$ cat config.mk
export PLATFORM = ihp-sg13g2
export DESIGN_NAME = fdiv_seq
export DESIGN_NICKNAME = d
export VERILOG_FILES = /design/src/rtl/fdiv_seq.sv
export SDC_FILE = /design/constraint.sdc
export NUM_CORES = 1
export LEC_CHECK = 0
export ABC_AREA = 1
export ABC_CLOCK_PERIOD_IN_PS = 3300
export BUFFER_PORTS_ARGS = -buffer_cell sg13g2_buf_2
export CORE_MARGIN = 20
export CORE_UTILIZATION = 60
export DETAILED_ROUTE_END_ITERATION = 12
export PLACE_DENSITY = 0.84
export SYNTH_ARGS = -nofsm -noshare
export SYNTH_HDL_FRONTEND = slang
export SYNTH_SLANG_ARGS = --single-unit
export TNS_END_PERCENT = 20
$ cat constraint.sdc
create_clock -name clk -period 3.3 [get_ports clk]
set_clock_uncertainty 0.05 [all_clocks]
set_input_delay 0.33 -clock clk [delete_from_list [all_inputs] [get_ports clk]]
set_output_delay 0.33 -clock clk [all_outputs]
set_load 0.01 [all_outputs]
$ cat src/rtl/fdiv_seq.sv
// Request sequencer in front of a multi-cycle FP divider: FIFO-buffered requests, one divide in flight,
// tagged results through a one-entry valid/ready register. Optional completion timeout: FDIV_SEQ_TIMEOUT_EN.
module fdiv_seq #(
    parameter int DATAW  = 32,
    parameter int TAGW   = 4,
    parameter int DEPTH  = 4,
    parameter int MAXLAT = 64
) (
    input  logic             clk,
    input  logic             rst_n,
    input  logic             req_valid,
    output logic             req_ready,
    input  logic [DATAW-1:0] req_a,
    input  logic [DATAW-1:0] req_b,
    input  logic [1:0]       req_op,
    input  logic [TAGW-1:0]  req_tag,
    output logic             div_dispatch,
    output logic [DATAW-1:0] div_a,
    output logic [DATAW-1:0] div_b,
    output logic [1:0]       div_op,
    input  logic             div_done,
    input  logic [DATAW-1:0] div_q,
    output logic             rsp_valid,
    input  logic             rsp_ready,
    output logic [DATAW-1:0] rsp_q,
    output logic [TAGW-1:0]  rsp_tag,
    output logic             rsp_err
);
    localparam int AW = $clog2(DEPTH);
    localparam int PW = AW + 1;
    localparam int CW = $clog2(MAXLAT + 1);

    typedef enum logic [1:0] {
        S_FLUSH = 2'd0,
        S_IDLE  = 2'd1,
        S_WAIT  = 2'd2
    } state_t;

    typedef struct packed {
        logic [DATAW-1:0] a;
        logic [DATAW-1:0] b;
        logic [1:0]       op;
        logic [TAGW-1:0]  tag;
    } entry_t;

    entry_t [DEPTH-1:0] fifo_q, fifo_d;
    logic [PW-1:0]      wr_ptr_q, wr_ptr_d, rd_ptr_q, rd_ptr_d;
    logic               empty_s, full_s, push_s, pop_s;
    entry_t             head_s;

    state_t             state_q, state_d;
    logic [CW-1:0]      flush_cnt_q, flush_cnt_d;
    logic [TAGW-1:0]    cur_tag_q, cur_tag_d;
    logic [DATAW-1:0]   div_a_q, div_a_d, div_b_q, div_b_d;
    logic [1:0]         div_op_q, div_op_d;
    logic               div_dispatch_q, div_dispatch_d;
    logic               rsp_valid_q, rsp_valid_d;
    logic [DATAW-1:0]   rsp_q_q, rsp_q_d;
    logic [TAGW-1:0]    rsp_tag_q, rsp_tag_d;

`ifdef FDIV_SEQ_TIMEOUT_EN
    localparam int EXPW = (DATAW == 64) ? 11 : ((DATAW == 16) ? 5 : 8);
    localparam int MANW = DATAW - 1 - EXPW;

    logic [CW-1:0]      wait_cnt_q, wait_cnt_d;
    logic               rsp_err_q, rsp_err_d;

    // Negative quiet NaN: sign set, exponent all ones, mantissa MSB set.
    function automatic logic [DATAW-1:0] neg_qnan();
        return {1'b1, {EXPW{1'b1}}, 1'b1, {(MANW-1){1'b0}}};
    endfunction
`endif

    // FIFO status and push/pointer/storage next-state; a full FIFO refuses pushes even on a same-cycle pop.
    always_comb begin
        empty_s  = (wr_ptr_q == rd_ptr_q);
        full_s   = (wr_ptr_q[AW-1:0] == rd_ptr_q[AW-1:0]) && (wr_ptr_q[PW-1] != rd_ptr_q[PW-1]);
        push_s   = req_valid && !full_s;
        head_s   = fifo_q[rd_ptr_q[AW-1:0]];
        fifo_d   = fifo_q;
        wr_ptr_d = wr_ptr_q + {{(PW-1){1'b0}}, push_s};
        rd_ptr_d = rd_ptr_q + {{(PW-1){1'b0}}, pop_s};
        if (push_s) begin
            fifo_d[wr_ptr_q[AW-1:0]] = '{a: req_a, b: req_b, op: req_op, tag: req_tag};
        end else begin
            fifo_d = fifo_q;
        end
    end

    // Sequencer next-state: flush stale divider activity, dispatch when the result slot is free, collect result.
    always_comb begin
        state_d        = state_q;
        flush_cnt_d    = flush_cnt_q;
        cur_tag_d      = cur_tag_q;
        div_a_d        = div_a_q;
        div_b_d        = div_b_q;
        div_op_d       = div_op_q;
        div_dispatch_d = 1'b0;
        rsp_q_d        = rsp_q_q;
        rsp_tag_d      = rsp_tag_q;
        pop_s          = 1'b0;
`ifdef FDIV_SEQ_TIMEOUT_EN
        wait_cnt_d     = wait_cnt_q;
        rsp_err_d      = rsp_err_q;
`endif
        if (rsp_valid_q && rsp_ready) begin
            rsp_valid_d = 1'b0;
        end else begin
            rsp_valid_d = rsp_valid_q;
        end

        case (state_q)
            S_FLUSH: begin
                if (flush_cnt_q == CW'(MAXLAT - 1)) begin
                    state_d     = S_IDLE;
                    flush_cnt_d = '0;
                end else begin
                    flush_cnt_d = flush_cnt_q + CW'(1);
                end
            end
            S_IDLE: begin
                if (!empty_s && (!rsp_valid_q || rsp_ready)) begin
                    div_a_d        = head_s.a;
                    div_b_d        = head_s.b;
                    div_op_d       = head_s.op;
                    div_dispatch_d = 1'b1;
                    cur_tag_d      = head_s.tag;
                    pop_s          = 1'b1;
                    state_d        = S_WAIT;
`ifdef FDIV_SEQ_TIMEOUT_EN
                    wait_cnt_d     = '0;
`endif
                end else begin
                    state_d = S_IDLE;
                end
            end
            S_WAIT: begin
                if (div_done) begin
                    rsp_q_d     = div_q;
                    rsp_tag_d   = cur_tag_q;
                    rsp_valid_d = 1'b1;
                    state_d     = S_IDLE;
`ifdef FDIV_SEQ_TIMEOUT_EN
                    rsp_err_d   = 1'b0;
                end else if (wait_cnt_q == CW'(MAXLAT - 1)) begin
                    // Give up on the divider and flush so a late completion is absorbed.
                    rsp_q_d     = neg_qnan();
                    rsp_tag_d   = cur_tag_q;
                    rsp_err_d   = 1'b1;
                    rsp_valid_d = 1'b1;
                    flush_cnt_d = '0;
                    state_d     = S_FLUSH;
                end else begin
                    wait_cnt_d  = wait_cnt_q + CW'(1);
                end
`else
                end else begin
                    state_d = S_WAIT;
                end
`endif
            end
            default: begin
                state_d     = S_FLUSH;
                flush_cnt_d = '0;
            end
        endcase
    end

    // State registers; reset empties the FIFO and restarts the flush.
    always_ff @(posedge clk or negedge rst_n) begin
        if (!rst_n) begin
            fifo_q         <= '0;
            wr_ptr_q       <= '0;
            rd_ptr_q       <= '0;
            state_q        <= S_FLUSH;
            flush_cnt_q    <= '0;
            cur_tag_q      <= '0;
            div_a_q        <= '0;
            div_b_q        <= '0;
            div_op_q       <= 2'd0;
            div_dispatch_q <= 1'b0;
            rsp_valid_q    <= 1'b0;
            rsp_q_q        <= '0;
            rsp_tag_q      <= '0;
`ifdef FDIV_SEQ_TIMEOUT_EN
            wait_cnt_q     <= '0;
            rsp_err_q      <= 1'b0;
`endif
        end else begin
            fifo_q         <= fifo_d;
            wr_ptr_q       <= wr_ptr_d;
            rd_ptr_q       <= rd_ptr_d;
            state_q        <= state_d;
            flush_cnt_q    <= flush_cnt_d;
            cur_tag_q      <= cur_tag_d;
            div_a_q        <= div_a_d;
            div_b_q        <= div_b_d;
            div_op_q       <= div_op_d;
            div_dispatch_q <= div_dispatch_d;
            rsp_valid_q    <= rsp_valid_d;
            rsp_q_q        <= rsp_q_d;
            rsp_tag_q      <= rsp_tag_d;
`ifdef FDIV_SEQ_TIMEOUT_EN
            wait_cnt_q     <= wait_cnt_d;
            rsp_err_q      <= rsp_err_d;
`endif
        end
    end

    assign req_ready    = !full_s;
    assign div_dispatch = div_dispatch_q;
    assign div_a        = div_a_q;
    assign div_b        = div_b_q;
    assign div_op       = div_op_q;
    assign rsp_valid    = rsp_valid_q;
    assign rsp_q        = rsp_q_q;
    assign rsp_tag      = rsp_tag_q;
`ifdef FDIV_SEQ_TIMEOUT_EN
    assign rsp_err      = rsp_err_q;
`else
    assign rsp_err      = 1'b0;
`endif

endmodule

$ cat ihp-sg13g2_excerpts/config.mk
# Some lines of ihp-sg13g2/config.mk
# A value set with ?= is a default, which the design's own settings replace.
export DONT_USE_CELLS += \
sg13g2_lgcp_1 \
sg13g2_sighold \
sg13g2_slgcp_1 \
sg13g2_dfrbp_2
export MIN_ROUTING_LAYER    ?= Metal2
export MAX_ROUTING_LAYER    ?= Metal5
$ cat ihp-sg13g2_excerpts/tech.lef
# Some lines of ihp-sg13g2/lef/sg13g2_tech.lef
LAYER Metal1
  TYPE ROUTING ;
  DIRECTION HORIZONTAL ;
  PITCH 0.42 ;
  WIDTH 0.16 ;
END Metal1
LAYER Metal2
  TYPE ROUTING ;
  DIRECTION VERTICAL ;
  PITCH 0.48 ;
  WIDTH 0.20 ;
END Metal2
LAYER Metal3
  TYPE ROUTING ;
  DIRECTION HORIZONTAL ;
  PITCH 0.42 ;
  WIDTH 0.20 ;
END Metal3
LAYER Metal4
  TYPE ROUTING ;
  DIRECTION VERTICAL ;
  PITCH 0.48 ;
  WIDTH 0.20 ;
END Metal4
LAYER Metal5
  TYPE ROUTING ;
  DIRECTION HORIZONTAL ;
  PITCH 0.42 ;
  WIDTH 0.20 ;
END Metal5
# Some lines of ihp-sg13g2/lef/sg13g2_stdcell.lef
SITE CoreSite
  CLASS CORE ;
  SIZE 0.48 BY 3.78 ;
END CoreSite
$ cat ihp-sg13g2_excerpts/setRC.tcl
# Some lines of ihp-sg13g2/setRC.tcl
# kohm/um and pF/um, for estimates until the routed wires are extracted.
set_layer_rc -layer Metal2 -resistance 2.53519E-03 -capacitance 1.69121E-04
set_layer_rc -layer Metal3 -resistance 1.54329E-03 -capacitance 1.82832E-04
set_layer_rc -layer Metal4 -resistance 6.31424E-04 -capacitance 1.66454E-04
set_layer_rc -layer Metal5 -resistance 6.84051E-04 -capacitance 8.57431E-05
set_wire_rc -signal -resistance 2.07259E-03 -capacitance 1.73072E-04
set_wire_rc -clock -resistance 2.48603E-03 -capacitance 1.44812E-04
$ cat ihp-sg13g2_excerpts/cells.lib
/* Excerpt of the cell library that the flow read, with its values unchanged. It holds, for a
   selection of cell families, the type with the most total area after synthesis (run 1). It also
   covers part of the worst setup path after synthesis (run 1). Some of that path's arcs have their
   delay table, in full. Further tables are examples, with their first few index points only.
   Everything else is left out. */
/* ihp-sg13g2/lib/sg13g2_stdcell_typ_1p20V_25C.lib */
library (sg13g2_stdcell_typ_1p20V_25C) {
  delay_model : table_lookup;
  capacitive_load_unit (1,pf);
  leakage_power_unit : "1pW";
  time_unit : "1ns";
  voltage_unit : "1V";
  nom_temperature : 25;
  nom_voltage : 1.2;
  operating_conditions (sg13g2_stdcell_typ_1p20V_25C) {
    process : 1;
    temperature : 25;
    voltage : 1.2;
  }
  power_lut_template (POWER_7x7ds1) {
    variable_1 : input_transition_time;
    variable_2 : total_output_net_capacitance;
  }
  lu_table_template (TIMING_DELAY_7x7ds1) {
    variable_1 : input_net_transition;
    variable_2 : total_output_net_capacitance;
  }
  power_lut_template (passive_POWER_7x1ds1) {
    variable_1 : input_transition_time;
  }
  cell (sg13g2_buf_16) {
    area : 45.36;
    cell_leakage_power : 1385.39;
    pin (X) {
      direction : "output";
      function : "A";
    }
    pin (A) {
      direction : "input";
      capacitance : 0.0170499;
    }
  }
  cell (sg13g2_dfrbpq_1) {
    area : 48.9888;
    cell_leakage_power : 510.516;
    pin (Q) {
      direction : "output";
      function : "IQ";
    }
    pin (CLK) {
      direction : "input";
      capacitance : 0.00276968;
      internal_power () {
        rise_power (passive_POWER_7x1ds1) {
          index_1 ("0.0186, 0.0966");
          values ( \
            "0.0110468, 0.0106605" \
          );
        }
      }
    }
    pin (D) {
      direction : "input";
      capacitance : 0.00141962;
    }
    pin (RESET_B) {
      direction : "input";
      capacitance : 0.00508666;
    }
    ff (IQ,IQN) {
      clear : "RESET_B'";
      clocked_on : "CLK";
      next_state : "D";
    }
  }
  cell (sg13g2_mux2_1) {
    area : 18.144;
    cell_leakage_power : 246.339;
    pin (X) {
      direction : "output";
      function : "(!S*A0)+(S*A1)";
    }
    pin (A0) {
      direction : "input";
      capacitance : 0.00278055;
    }
    pin (A1) {
      direction : "input";
      capacitance : 0.00288461;
    }
    pin (S) {
      direction : "input";
      capacitance : 0.00505031;
    }
  }
  cell (sg13g2_nand2_1) {
    area : 7.2576;
    cell_leakage_power : 81.2456;
    pin (Y) {
      direction : "output";
      function : "!(A*B)";
      internal_power () {
        related_pin : "B";
        rise_power (POWER_7x7ds1) {
          index_1 ("0.0186, 0.0966, 0.174");
          index_2 ("0.001, 0.0234, 0.039");
          values ( \
            "0.00191815, 0.00206323, 0.00203896", \
            "0.00176814, 0.00192937, 0.00193448", \
            "0.00188254, 0.00186873, 0.00190522" \
          );
        }
      }
    }
    pin (A) {
      direction : "input";
      capacitance : 0.00288593;
    }
    pin (B) {
      direction : "input";
      capacitance : 0.00297812;
    }
  }
  cell (sg13g2_o21ai_1) {
    area : 9.072;
    cell_leakage_power : 126.64;
    pin (Y) {
      direction : "output";
      function : "!((A1+A2)*B1)";
    }
    pin (A1) {
      direction : "input";
      capacitance : 0.00337155;
    }
    pin (A2) {
      direction : "input";
      capacitance : 0.0033406;
    }
    pin (B1) {
      direction : "input";
      capacitance : 0.00320963;
    }
  }
  cell (sg13g2_or2_2) {
    area : 10.8864;
    pin (X) {
      direction : "output";
      function : "(A+B)";
      timing () {
        related_pin : "B";
        timing_sense : positive_unate;
        timing_type : combinational;
        cell_fall (TIMING_DELAY_7x7ds1) {
          index_1 ("0.0186, 0.0966, 0.174, 0.3294, 0.6408, 1.263, 2.5074");
          index_2 ("0.001, 0.0468, 0.078, 0.1296, 0.216, 0.36, 0.6");
          values ( \
            "0.114227, 0.192783, 0.230313, 0.28951, 0.386192, 0.54599, 0.811806", \
            "0.148559, 0.22736, 0.2652, 0.324328, 0.421035, 0.580968, 0.846809", \
            "0.176515, 0.256731, 0.294816, 0.354135, 0.450781, 0.610824, 0.877017", \
            "0.219867, 0.303475, 0.341551, 0.401037, 0.49833, 0.658425, 0.924494", \
            "0.281916, 0.373075, 0.412187, 0.471538, 0.568074, 0.727133, 0.992667", \
            "0.362226, 0.467193, 0.507956, 0.569765, 0.664745, 0.82299, 1.08894", \
            "0.469712, 0.595083, 0.641605, 0.70499, 0.803048, 0.961606, 1.22599" \
          );
        }
      }
    }
    pin (A) {
      direction : "input";
      capacitance : 0.00245609;
    }
    pin (B) {
      direction : "input";
      capacitance : 0.00228363;
    }
  }
  cell (sg13g2_xnor2_1) {
    area : 14.5152;
    pin (Y) {
      direction : "output";
      function : "!(A^B)";
      timing () {
        related_pin : "A";
        timing_sense : non_unate;
        timing_type : combinational;
        cell_rise (TIMING_DELAY_7x7ds1) {
          index_1 ("0.0186, 0.0966, 0.174, 0.3294, 0.6408, 1.263, 2.5074");
          index_2 ("0.001, 0.0234, 0.039, 0.0648, 0.108, 0.18, 0.3");
          values ( \
            "0.0543961, 0.186415, 0.276347, 0.425112, 0.673708, 1.0878, 1.77715", \
            "0.0819378, 0.218583, 0.308879, 0.457737, 0.706543, 1.12047, 1.81123", \
            "0.0990472, 0.246367, 0.337443, 0.486359, 0.735361, 1.15033, 1.8393", \
            "0.12188, 0.295512, 0.392438, 0.544284, 0.793939, 1.20834, 1.89846", \
            "0.150674, 0.374493, 0.486539, 0.652652, 0.911142, 1.32857, 2.01918", \
            "0.186094, 0.487448, 0.627663, 0.825129, 1.11529, 1.55645, 2.25615", \
            "0.232454, 0.638056, 0.827124, 1.08221, 1.43543, 1.94333, 2.70026" \
          );
        }
      }
    }
    pin (A) {
      direction : "input";
      capacitance : 0.00562179;
    }
    pin (B) {
      direction : "input";
      capacitance : 0.00508831;
    }
  }
}
Cells and area after synthesis (run 1), for the excerpt's cell types

Instances and area:

| cell             | count | area (µm²) |
|---|---|---|
| dfrbpq_1         | 403   | 19,742.5 |
| nand2_1          | 572   | 4,151.3 |
| o21ai_1          | 225   | 2,041.2 |
| mux2_1           | 98    | 1,778.1 |
| buf_16           | 22    | 997.9 |
| xnor2_1          | 8     | 116.1 |
| or2_2            | 1     | 10.9 |
| other types (15) | 694   | 5,949.4 |
| all cells        | 2,023 | 34,787.5 |

Worst setup path after synthesis (run 1), arc by arc

OpenSTA, ideal clock, no wires.

Path kind: register -> register
Clock arrival at the launching flip-flop: 0.0000 ns

Arcs:

| cell     | arc    | transitions | input slew (ns) | output load (pF) | arc delay (ns) |
|---|---|---|---|---|---|
| dfrbpq_1 | CLK->Q | rise->rise  | 0.0000          | 0.0173           | 0.1948 |
| buf_16   | A->X   | rise->rise  | 0.0798          | 0.0262           | 0.0906 |
| xnor2_1  | A->Y   | rise->rise  | 0.0234          | 0.0091           | 0.1037 |
| nand2_2  | B->Y   | rise->fall  | 0.1044          | 0.0051           | 0.0689 |
| or2_2    | B->X   | fall->fall  | 0.0431          | 0.0084           | 0.1378 |
| buf_8    | A->X   | fall->fall  | 0.0414          | 0.0269           | 0.0830 |
| nand2_2  | A->Y   | fall->rise  | 0.0264          | 0.0166           | 0.0457 |
| nor2_2   | B->Y   | rise->fall  | 0.0540          | 0.0084           | 0.0406 |
| buf_8    | A->X   | fall->fall  | 0.0271          | 0.0309           | 0.0776 |
| buf_16   | A->X   | fall->fall  | 0.0274          | 0.1676           | 0.0970 |
| buf_16   | A->X   | fall->fall  | 0.0471          | 0.0284           | 0.0816 |
| nand3_1  | A->Y   | fall->rise  | 0.0223          | 0.0029           | 0.0323 |
| nand2_1  | A->Y   | rise->fall  | 0.0462          | 0.0014           | 0.0401 |

Data arrival time: 1.0939 ns
Required time: 3.1298 ns
Slack: 2.0360 ns

==> out/qor.txt, run 1 <==
Status = completed
Largest stage delay, worst path = 270 ps
Die height = 281 microns
Most common cell after layout, fill and taps aside = nand2_1
Setup CP Type = reg -> reg
Inst Count DP = 2357
Crit Reg-Reg Startpoint = wr_ptr_q[0]$_DFF_PN0_
Iter 0 DRT Violations = 864
Worst-case clock buffer depth = 3
Cell variety after synth = 22
Worst Tran Pin Value = 552 ps
H-tree depth = 3
Endpoints failing setup = 0
Setup crit end kind = register
Final WS setup = 1280 ps
Fillcell total = 2511
Initial Utilization = 0.617
# DRC = 0
Num rows = 62
GP Congestion = 0.510
Synth-to-layout area growth = 12.7%
Hold Path Stages = 2
# IOs = 213
Mapped Cells = 2023
Hold path startpoint = div_done
Slew headroom = 0.780
CTS tree = done
Top delay family on crit path = buffers and inverters
Clock slew at reported path FFs = 30 ps
Max-cap check violation count = 0
Number of global-route vias before repair = 15500
CP Cell Sequence = xnor2_1, nand3_1, nand3_1, buf_1, buf_2, buf_1, mux2_1
Initial antenna violation count = 0
Final Total Pwr = 20.4 mW
Final Core Density = 0.696
Max VDD drop = 0.0109 V
Final wirelength = 68500 microns
Clock sink total = 403
Vias = 15300
Crit path required time = 3460 ps
Metal3 WL = 30500 microns
Hold Crit Class = in -> reg
Most frequent cells in the layout = nand2_1, dfrbpq_1, nand3_1
CTS resizes = 0
Final Critical Period = 2020 ps
Final Hold Viols = 0
Share of layout cells above drive strength 1 = 0.121
DR WL/cell = 28.3 microns
Post-DRT Antenna Nets = 0
Syn Nets = 2130
CTS Hold Bufs = 0
Die width = 281 microns
Clock buffer count from CTS = 60
Nets@finish = 2526
Reg2reg end = div_b[21]$_DFFE_PN0P_
Crit path buf inv count = 3
Grt ovf = 0
Hpwl dp = 52600 microns
WP data arrival = 2180 ps
Worst-skew pair later-pin latency = 330 ps
R2R Setup Slk = 1280 ps
Unrepaired setup endpoints after global routing = no
Drt pass-1 iters = 4
Metal4 wire len = 1940 microns
WHS Endpoint = state_q[1]$_DFFE_PN0P_
Synth Area per Inst = 17.2 sq um
Vias per cell = 6.33
Root Buffer = buf_8
# port buffers = 211
Pin count of the biggest net entering global routing = 9
Top_reg_cell synth = dfrbpq_1
F_max = 0.496 GHz
Leakage = 1360 nW
WL Metal2 = 36100 microns
Well-Tap Cells = 0
First-pass GRT wire length = 106000 microns
Max FO, Critical Path = 8
Gr usage total = 0.111
Max-fanout violation count = 0
Final worst-path cycle share = 0.612
Die area = 78800 sq um
Setup WS pre-CTS = 1300 ps
Worst setup SP type = register
Cell area after synthesis = 34800 sq um
Post-CTS setup buffer count = 0
Crit-path slowest cell = buf_1
Seq/Total Area, Yosys = 0.568
Final Max Tran Viols = 0
Number of antenna diodes = 0
PD cells = 522 nW/um^2
Non-Filler Instances = 2423
#FFs+latches synth = 403
Total Neg Setup Slack = 0 ps
Yosys warns = 1
Cell Area, Placed = 36400 sq um
Core area = 56400 sq um
Hold_ws = 118 ps
Reg2Reg Depth = 7
Post-route cell area = 39200 sq um
[worst max path at each step]
stage,slack [ps],start,depth (start not counted),end
4_1_cts,1300,wr_ptr_q[0]$_DFF_PN0_,7,div_b[21]$_DFFE_PN0P_
6_report,1280,wr_ptr_q[0]$_DFF_PN0_,7,div_b[21]$_DFFE_PN0P_
3_5_place_dp,1300,wr_ptr_q[0]$_DFF_PN0_,7,div_b[24]$_DFFE_PN0P_
3_3_place_gp,1410,wr_ptr_q[0]$_DFF_PN0_,7,div_b[18]$_DFFE_PN0P_
2_1_floorplan,2040,wr_ptr_q[1]$_DFF_PN0_,12,fifo_q[0]$_DFFE_PN0P_
5_1_grt,1150,wr_ptr_q[0]$_DFF_PN0_,7,div_b[20]$_DFFE_PN0P_
[metal layers]
layer   global-route usage  up-vias  share of wire
Metal1                   -     7787              -
Metal2               0.279     7190           0.53
Metal3               0.175      357           0.45
Metal4             0.00116        2          0.028
Metal5                   0        -        0.00020
[kinds of logic after synthesis]
family,Yosys count,share of synthesized area
flops,403,0.568
buf+inv,253,0.0827
compound gates,303,0.0790
simple gates,957,0.216
mux,98,0.0511
xor+xnor,8,0.00334
other cells,1,0.000209
[cells in the mapped netlist (all sizes together), types with 2 or more instances]
library cell | instances | area (sq um)
o21ai | 225 | 2040
a21oi | 78 | 708
nor2 | 84 | 621
nand2b | 3 | 27.2
nand2 | 575 | 4180
buf | 163 | 2390
nand4 | 4 | 43.5
inv | 90 | 490
xnor2 | 8 | 116
nand3 | 287 | 2600
mux2 | 98 | 1780
dfrbpq | 403 | 19700
nor2b | 2 | 18.1
[sequential cells by signal, indices dropped and copies added (netlist names)]
register and cells:
div_b 32, div_op 2, flush_cnt_q 7, div_a 32, rsp_valid 1, cur_tag_q 4, rd_ptr_q 3, fifo_q 280
rsp_tag 4, div_dispatch 1, wr_ptr_q 3, rsp_q 32, state_q 2
[where the power goes]
| group | switching [mW] | internal [mW] |
|---|---|---|
| clock network | 1.40 | 2.69 |
| registers | 0.795 | 9.81 |
| logic | 3.48 | 2.27 |
[cell type report]
class | count | area, sq um | area share
Timing Repair Buffer | 497 | 4000 | 0.102
Multi-Input combinational cell | 1366 | 12200 | 0.310
Sequential cell | 403 | 19700 | 0.504
Tie cell | 1 | 7.26 | 0.000185
Clock buffer | 66 | 2800 | 0.0714
Inverter | 90 | 490 | 0.0125
Power figures use the tool's default switching activity.
==> run 2, diff against run 1 <==
--- a/config.mk
+++ b/config.mk
@@ -6,12 +6,12 @@
 export NUM_CORES = 1
 export LEC_CHECK = 0
 export ABC_AREA = 1
-export ABC_CLOCK_PERIOD_IN_PS = 3300
+export ABC_CLOCK_PERIOD_IN_PS = 2100
 export BUFFER_PORTS_ARGS = -buffer_cell sg13g2_buf_2
 export CORE_MARGIN = 20
-export CORE_UTILIZATION = 60
+export CORE_UTILIZATION = 59
 export DETAILED_ROUTE_END_ITERATION = 12
-export PLACE_DENSITY = 0.84
+export PLACE_DENSITY = 0.83
 export SYNTH_ARGS = -nofsm -noshare
 export SYNTH_HDL_FRONTEND = slang
 export SYNTH_SLANG_ARGS = --single-unit
==> constraint.sdc (replaced) <==
create_clock -name clk -period 2.1 [get_ports clk]
set_clock_uncertainty 0.05 [all_clocks]
set_input_delay 0.21 -clock clk [delete_from_list [all_inputs] [get_ports clk]]
set_output_delay 0.21 -clock clk [all_outputs]
set_load 0.01 [all_outputs]
==> run 2 against run 1 <==
Against the previous run:
- hold slack worse by 97 ps
- clock-buffer cell count stayed put
- sequential share of layout area fell by 1.5 points
- clock power up 58%
- sequential power up 58%
- design area increased by 3.0%
- critical path depth increased by 2
- die area is 1.5% higher
- sequential cell count unchanged
- highest routed layer is now Metal4
==> out/qor.txt, run 2 (same netlist as run 1, synthesis figures left out) <==
Status = completed
Num rows = 63
Leakage = 1380 nW
Initial antenna violation count = 0
Clock buffer count from CTS = 60
Most common cell after layout, fill and taps aside = nand2_1
Final Critical Period = 1650 ps
Post-DRT Antenna Nets = 0
Crit path launch = rd_ptr_q[0]$_DFF_PN0_
Final wirelength = 71500 microns
# port buffers = 211
Share of layout cells above drive strength 1 = 0.119
Clock slew at reported path FFs = 30 ps
# IOs = 213
Reg with most FFs = fifo_q
CTS resizes = 0
Die height = 283 microns
Reg2reg end = fifo_q[265]$_DFFE_PN0P_
Max-fanout violation count = 0
Core area = 57700 sq um
Iter 0 DRT Violations = 875
Worst-case clock buffer depth = 3
Synth-to-layout area growth = 16.1%
H-tree depth = 3
Hold Crit Class = in -> reg
Final Total Pwr = 32.4 mW
Well-Tap Cells = 0
DR WL/cell = 28.5 microns
Final worst-path cycle share = 0.784
Metal2 usage = 0.289
End of the critical path = fifo_q[265]$_DFFE_PN0P_
Unrepaired setup endpoints after global routing = no
Grt ovf = 0
Slew headroom = 0.892
Max VDD drop = 0.0127 V
Clock sink total = 403
Total Neg Setup Slack = 0 ps
GP Congestion = 0.554
Max FO, Critical Path = 8
GRT Metal4 Usage = 0.00230
Die width = 283 microns
Final Max Tran Viols = 0
Drt pass-1 iters = 5
First-pass GRT wire length = 110000 microns
Initial Utilization = 0.603
Worst Tran Pin Value = 272 ps
Worst-skew pair later-pin latency = 340 ps
Hpwl dp = 52800 microns
Setup crit end kind = register
F_max = 0.607 GHz
Max FFs per register = 280
Vias per cell = 6.37
Endpoints failing setup = 0
Worst setup SP type = register
Crit Reg-Reg Startpoint = rd_ptr_q[0]$_DFF_PN0_
Gr usage total = 0.113
Reg2Reg Depth = 9
# DRC = 0
Fillcell total = 2581
Most frequent cells in the layout = nand2_1, dfrbpq_1, buf_1
Post-route cell area = 40400 sq um
Nets@finish = 2609
Vias = 16000
WP data arrival = 1810 ps
Cell Area, Placed = 36600 sq um
Root Buffer = buf_8
Busiest grt layer = Metal2
Metal3 usage = 0.174
Crit path required time = 2270 ps
CTS tree = done
Setup CP Type = reg -> reg
R2R Setup Slk = 450 ps
Die area = 80000 sq um
Number of global-route vias before repair = 16000
Number of antenna diodes = 0
PD cells = 801 nW/um^2
Final Hold Viols = 0
Pin count of the biggest net entering global routing = 9
Hold_ws = 21.8 ps
Max-cap check violation count = 0
[run 2: changes by cell type in the layout (fill, tap and decap cells not counted), sizes merged]
cell and change:
dlygate4sd3 +60, buf +23
[run 2: worst max-delay path: stages, from the launching register on]
cell      delay (ps)
dfrbpq_1         280
xnor2_1          130
nand2_2           50
or2_2            120
nand2_2           90
nor2_2           150
buf_1            230
buf_1            240
nand3_1          140
nand2_1           50
[run 2: per-layer routing]
layer   part of all wire  wire [microns]  vias to the layer above
Metal1                 -               -                     7962
Metal2              0.53           37800                     7582
Metal3              0.43           31000                      427
Metal5                 0               0                        -
Metal4             0.038            2690                        0
[run 2: area by class of cell]
type	count	area (sq um)	area share
Sequential cell	403	19700	0.489
Multi-Input combinational cell	1366	12200	0.301
Timing Repair Buffer	580	5190	0.129
Clock buffer	66	2800	0.0693
Inverter	90	490	0.0121
Tie cell	1	7.26	0.000180
[run 2: power by group]
part           total (mW)  internal [mW]  switching, mW
clock network        6.45           4.23           2.22
logic                9.25           3.68           5.57
registers            16.7           15.4           1.25
[run 2: what timing repair did]
item / 4_1_cts / 5_1_grt
hold buffers: 46 / 14
endpoints found under the hold margin: 68 / 19
setup buffers: 0 / 0
[run 2: worst min-delay path by stage]
stage	from	to	slack [ps]	cells after the start
after global routing	div_q[9]	rsp_q[9]$_DFFE_PN0P_	-10	2
after global placement	flush_cnt_q[6]$_DFFE_PN0N_	flush_cnt_q[6]$_DFFE_PN0N_	210	2
after floorplan	flush_cnt_q[6]$_DFFE_PN0N_	flush_cnt_q[6]$_DFFE_PN0N_	200	2
after CTS	div_q[8]	rsp_q[8]$_DFFE_PN0P_	0.2	2
final	div_q[9]	rsp_q[9]$_DFFE_PN0P_	20	2
after detailed placement	flush_cnt_q[6]$_DFFE_PN0N_	flush_cnt_q[6]$_DFFE_PN0N_	230	2
[run 2: metrics by stage]
step	instances	setup slack [ps]	util
floorplan	2023	836	-
global placement	2380	560	0.634
detailed placement	2380	477	0.634
CTS	2492	458	0.696
global route	2506	293	0.700
finish	2506	453	0.700
==> run 3, diff against run 2 <==
--- a/config.mk
+++ b/config.mk
@@ -6,7 +6,7 @@
 export NUM_CORES = 1
 export LEC_CHECK = 0
 export ABC_AREA = 1
-export ABC_CLOCK_PERIOD_IN_PS = 2100
+export ABC_CLOCK_PERIOD_IN_PS = 1700
 export BUFFER_PORTS_ARGS = -buffer_cell sg13g2_buf_2
 export CORE_MARGIN = 20
 export CORE_UTILIZATION = 59
==> constraint.sdc (replaced) <==
create_clock -name clk -period 1.7 [get_ports clk]
set_clock_uncertainty 0.05 [all_clocks]
set_input_delay 0.17 -clock clk [delete_from_list [all_inputs] [get_ports clk]]
set_output_delay 0.17 -clock clk [all_outputs]
set_load 0.01 [all_outputs]
==> run 3 against run 2 <==
Against the previous run:
- via count is 2.7% higher
- sequential power is 23% higher
- critical path type unchanged
- fmax is 4.8% higher
- design area is 2.9% higher
==> out/qor.txt, run 3 (same netlist as run 1, synthesis figures left out) <==
Setup CP Type = reg -> reg
Nets@finish = 2670
Drt pass-1 iters = 5
Num rows = 63
Max FFs per register = 280
F_max = 0.637 GHz
Number of global-route vias before repair = 16400
CTS tree = done
H-tree depth = 3
Final Critical Period = 1570 ps
Critical path depth = 8
Fillcell total = 2412
Crit Reg-Reg Startpoint = rd_ptr_q[0]$_DFF_PN0_
Status = completed
Worst-case clock buffer depth = 3
Final Hold Viols = 0
Cell Area, Placed = 37100 sq um
R2R Setup Slk = 130 ps
Root Buffer = buf_8
Well-Tap Cells = 0
Pin count of the biggest net entering global routing = 9
Clock slew at reported path FFs = 30 ps
Most common cell after layout, fill and taps aside = nand2_1
Worst-skew pair later-pin latency = 340 ps
Iter 0 DRT Violations = 1116
GP Congestion = 0.554
Grt ovf = 0
Vias = 16400
Worst Tran Pin Value = 284 ps
Initial Utilization = 0.603
Vias per cell = 6.39
Final Core Density = 0.720
Post-DRT Antenna Nets = 0
Most frequent cells in the layout = nand2_1, dfrbpq_1, nand3_1
Setup crit end kind = register
Final worst-path cycle share = 0.924
Max-cap check violation count = 0
Endpoints failing setup = 0
Die height = 283 microns
Synth-to-layout area growth = 19.5%
Clock sink total = 403
Final wirelength = 75800 microns
Crit path buf inv count = 4
# DRC = 0
Initial antenna violation count = 0
Max FO, Critical Path = 8
Largest stage delay, worst path = 250 ps
Crit path launch = rd_ptr_q[0]$_DFF_PN0_
Unrepaired setup endpoints after global routing = no
PD cells = 980 nW/um^2
Hold Crit Class = in -> reg
Die area = 80000 sq um
DR WL/cell = 29.5 microns
Slew headroom = 0.887
CP Cell Sequence = inv_1, buf_4, buf_1, buf_1, a21oi_1, o21ai_1, o21ai_1, mux2_1
# IOs = 213
Reg with most FFs = fifo_q
Die width = 283 microns
Number of antenna diodes = 0
Leakage = 1360 nW
WP data arrival = 1740 ps
Share of layout cells above drive strength 1 = 0.135
Max VDD drop = 0.0550 V
End of the critical path = div_op[1]$_DFFE_PN0P_
Crit path required time = 1870 ps
Final Max Tran Viols = 0
Worst setup SP type = register
# port buffers = 211
Clock buffer count from CTS = 60
Max-fanout violation count = 0
First-pass GRT wire length = 117000 microns
Top delay family on crit path = buffers and inverters
Hold path startpoint = req_valid
Post-route cell area = 41600 sq um
Gr usage total = 0.121
Reg2Reg Depth = 8
Total Neg Setup Slack = 0 ps
Crit-path slowest cell = inv_1
Hold_ws = 44.6 ps
Core area = 57700 sq um
Reg2reg end = div_op[1]$_DFFE_PN0P_
Hpwl dp = 53800 microns
[run 3: changes by cell type in the layout (fill, tap and decap cells not counted), sizes merged]
| cell | delta |
|---|---|
| buf | +18 |
| dlygate4sd3 | +43 |
[run 3: how the worst min path moves through the flow]
| stage | end | slack [ps] | cells after the start |
|---|---|---|---|
| 2_1_floorplan | flush_cnt_q[6]$_DFFE_PN0N_ | 200 | 2 |
| 3_3_place_gp | flush_cnt_q[6]$_DFFE_PN0N_ | 210 | 2 |
| 3_5_place_dp | flush_cnt_q[6]$_DFFE_PN0N_ | 220 | 2 |
| 4_1_cts | wr_ptr_q[0]$_DFF_PN0_ | 20 | 3 |
| 5_1_grt | wr_ptr_q[0]$_DFF_PN0_ | 20 | 3 |
| 6_report | wr_ptr_q[0]$_DFF_PN0_ | 40 | 3 |
[run 3: timing repair]
item                                    CTS  global route
setup buffers                             0             1
endpoints found under the setup margin    0            30
gates resized for setup                   0             1
hold endpoints to repair                305             0
hold buffers                            103             0
[run 3: per-layer routing]
layer	routed length, microns	GRT usage	up-vias
Metal1	-	-	8073
Metal2	39500	0.310	7753
Metal3	32500	0.183	573
Metal4	3670	0.00332	10
Metal5	77	0	-
[run 3: where the power goes]
group | switching, mW | total [mW] | internal [mW]
logic | 7.15 | 12.1 | 4.99
clock network | 2.75 | 7.98 | 5.22
registers | 1.57 | 20.6 | 19.1
total | 11.5 | 40.7 | 29.3
[run 3: layout make-up]
type | count | area [sq um] | area share
sequential | 403 | 19700 | 0.475
timing repair buffer | 641 | 6380 | 0.153
tie | 1 | 7.26 | 0.000175
inverter | 90 | 490 | 0.0118
multi-input combinational | 1366 | 12200 | 0.292
clock buffer | 66 | 2800 | 0.0673
[run 3: tightest hold or removal path: cells and delay by family]
kind          cells  cell delay, ps
buf+inv           1              90
simple gates      1              70
xor+xnor          1              60
[run 3: stage by stage]
| stage | std cells | setup slack, ps | total power [mW] |
|---|---|---|---|
| 6_report | 2567 | 129 | 40.7 |
| 5_1_grt | 2567 | 20.8 | 42.6 |
| 4_1_cts | 2566 | 99.1 | 40.5 |
| 3_5_place_dp | 2397 | 115 | 32.3 |
| 3_3_place_gp | 2397 | 139 | 31.8 |
| 2_1_floorplan | 2023 | 436 | 28.7 |
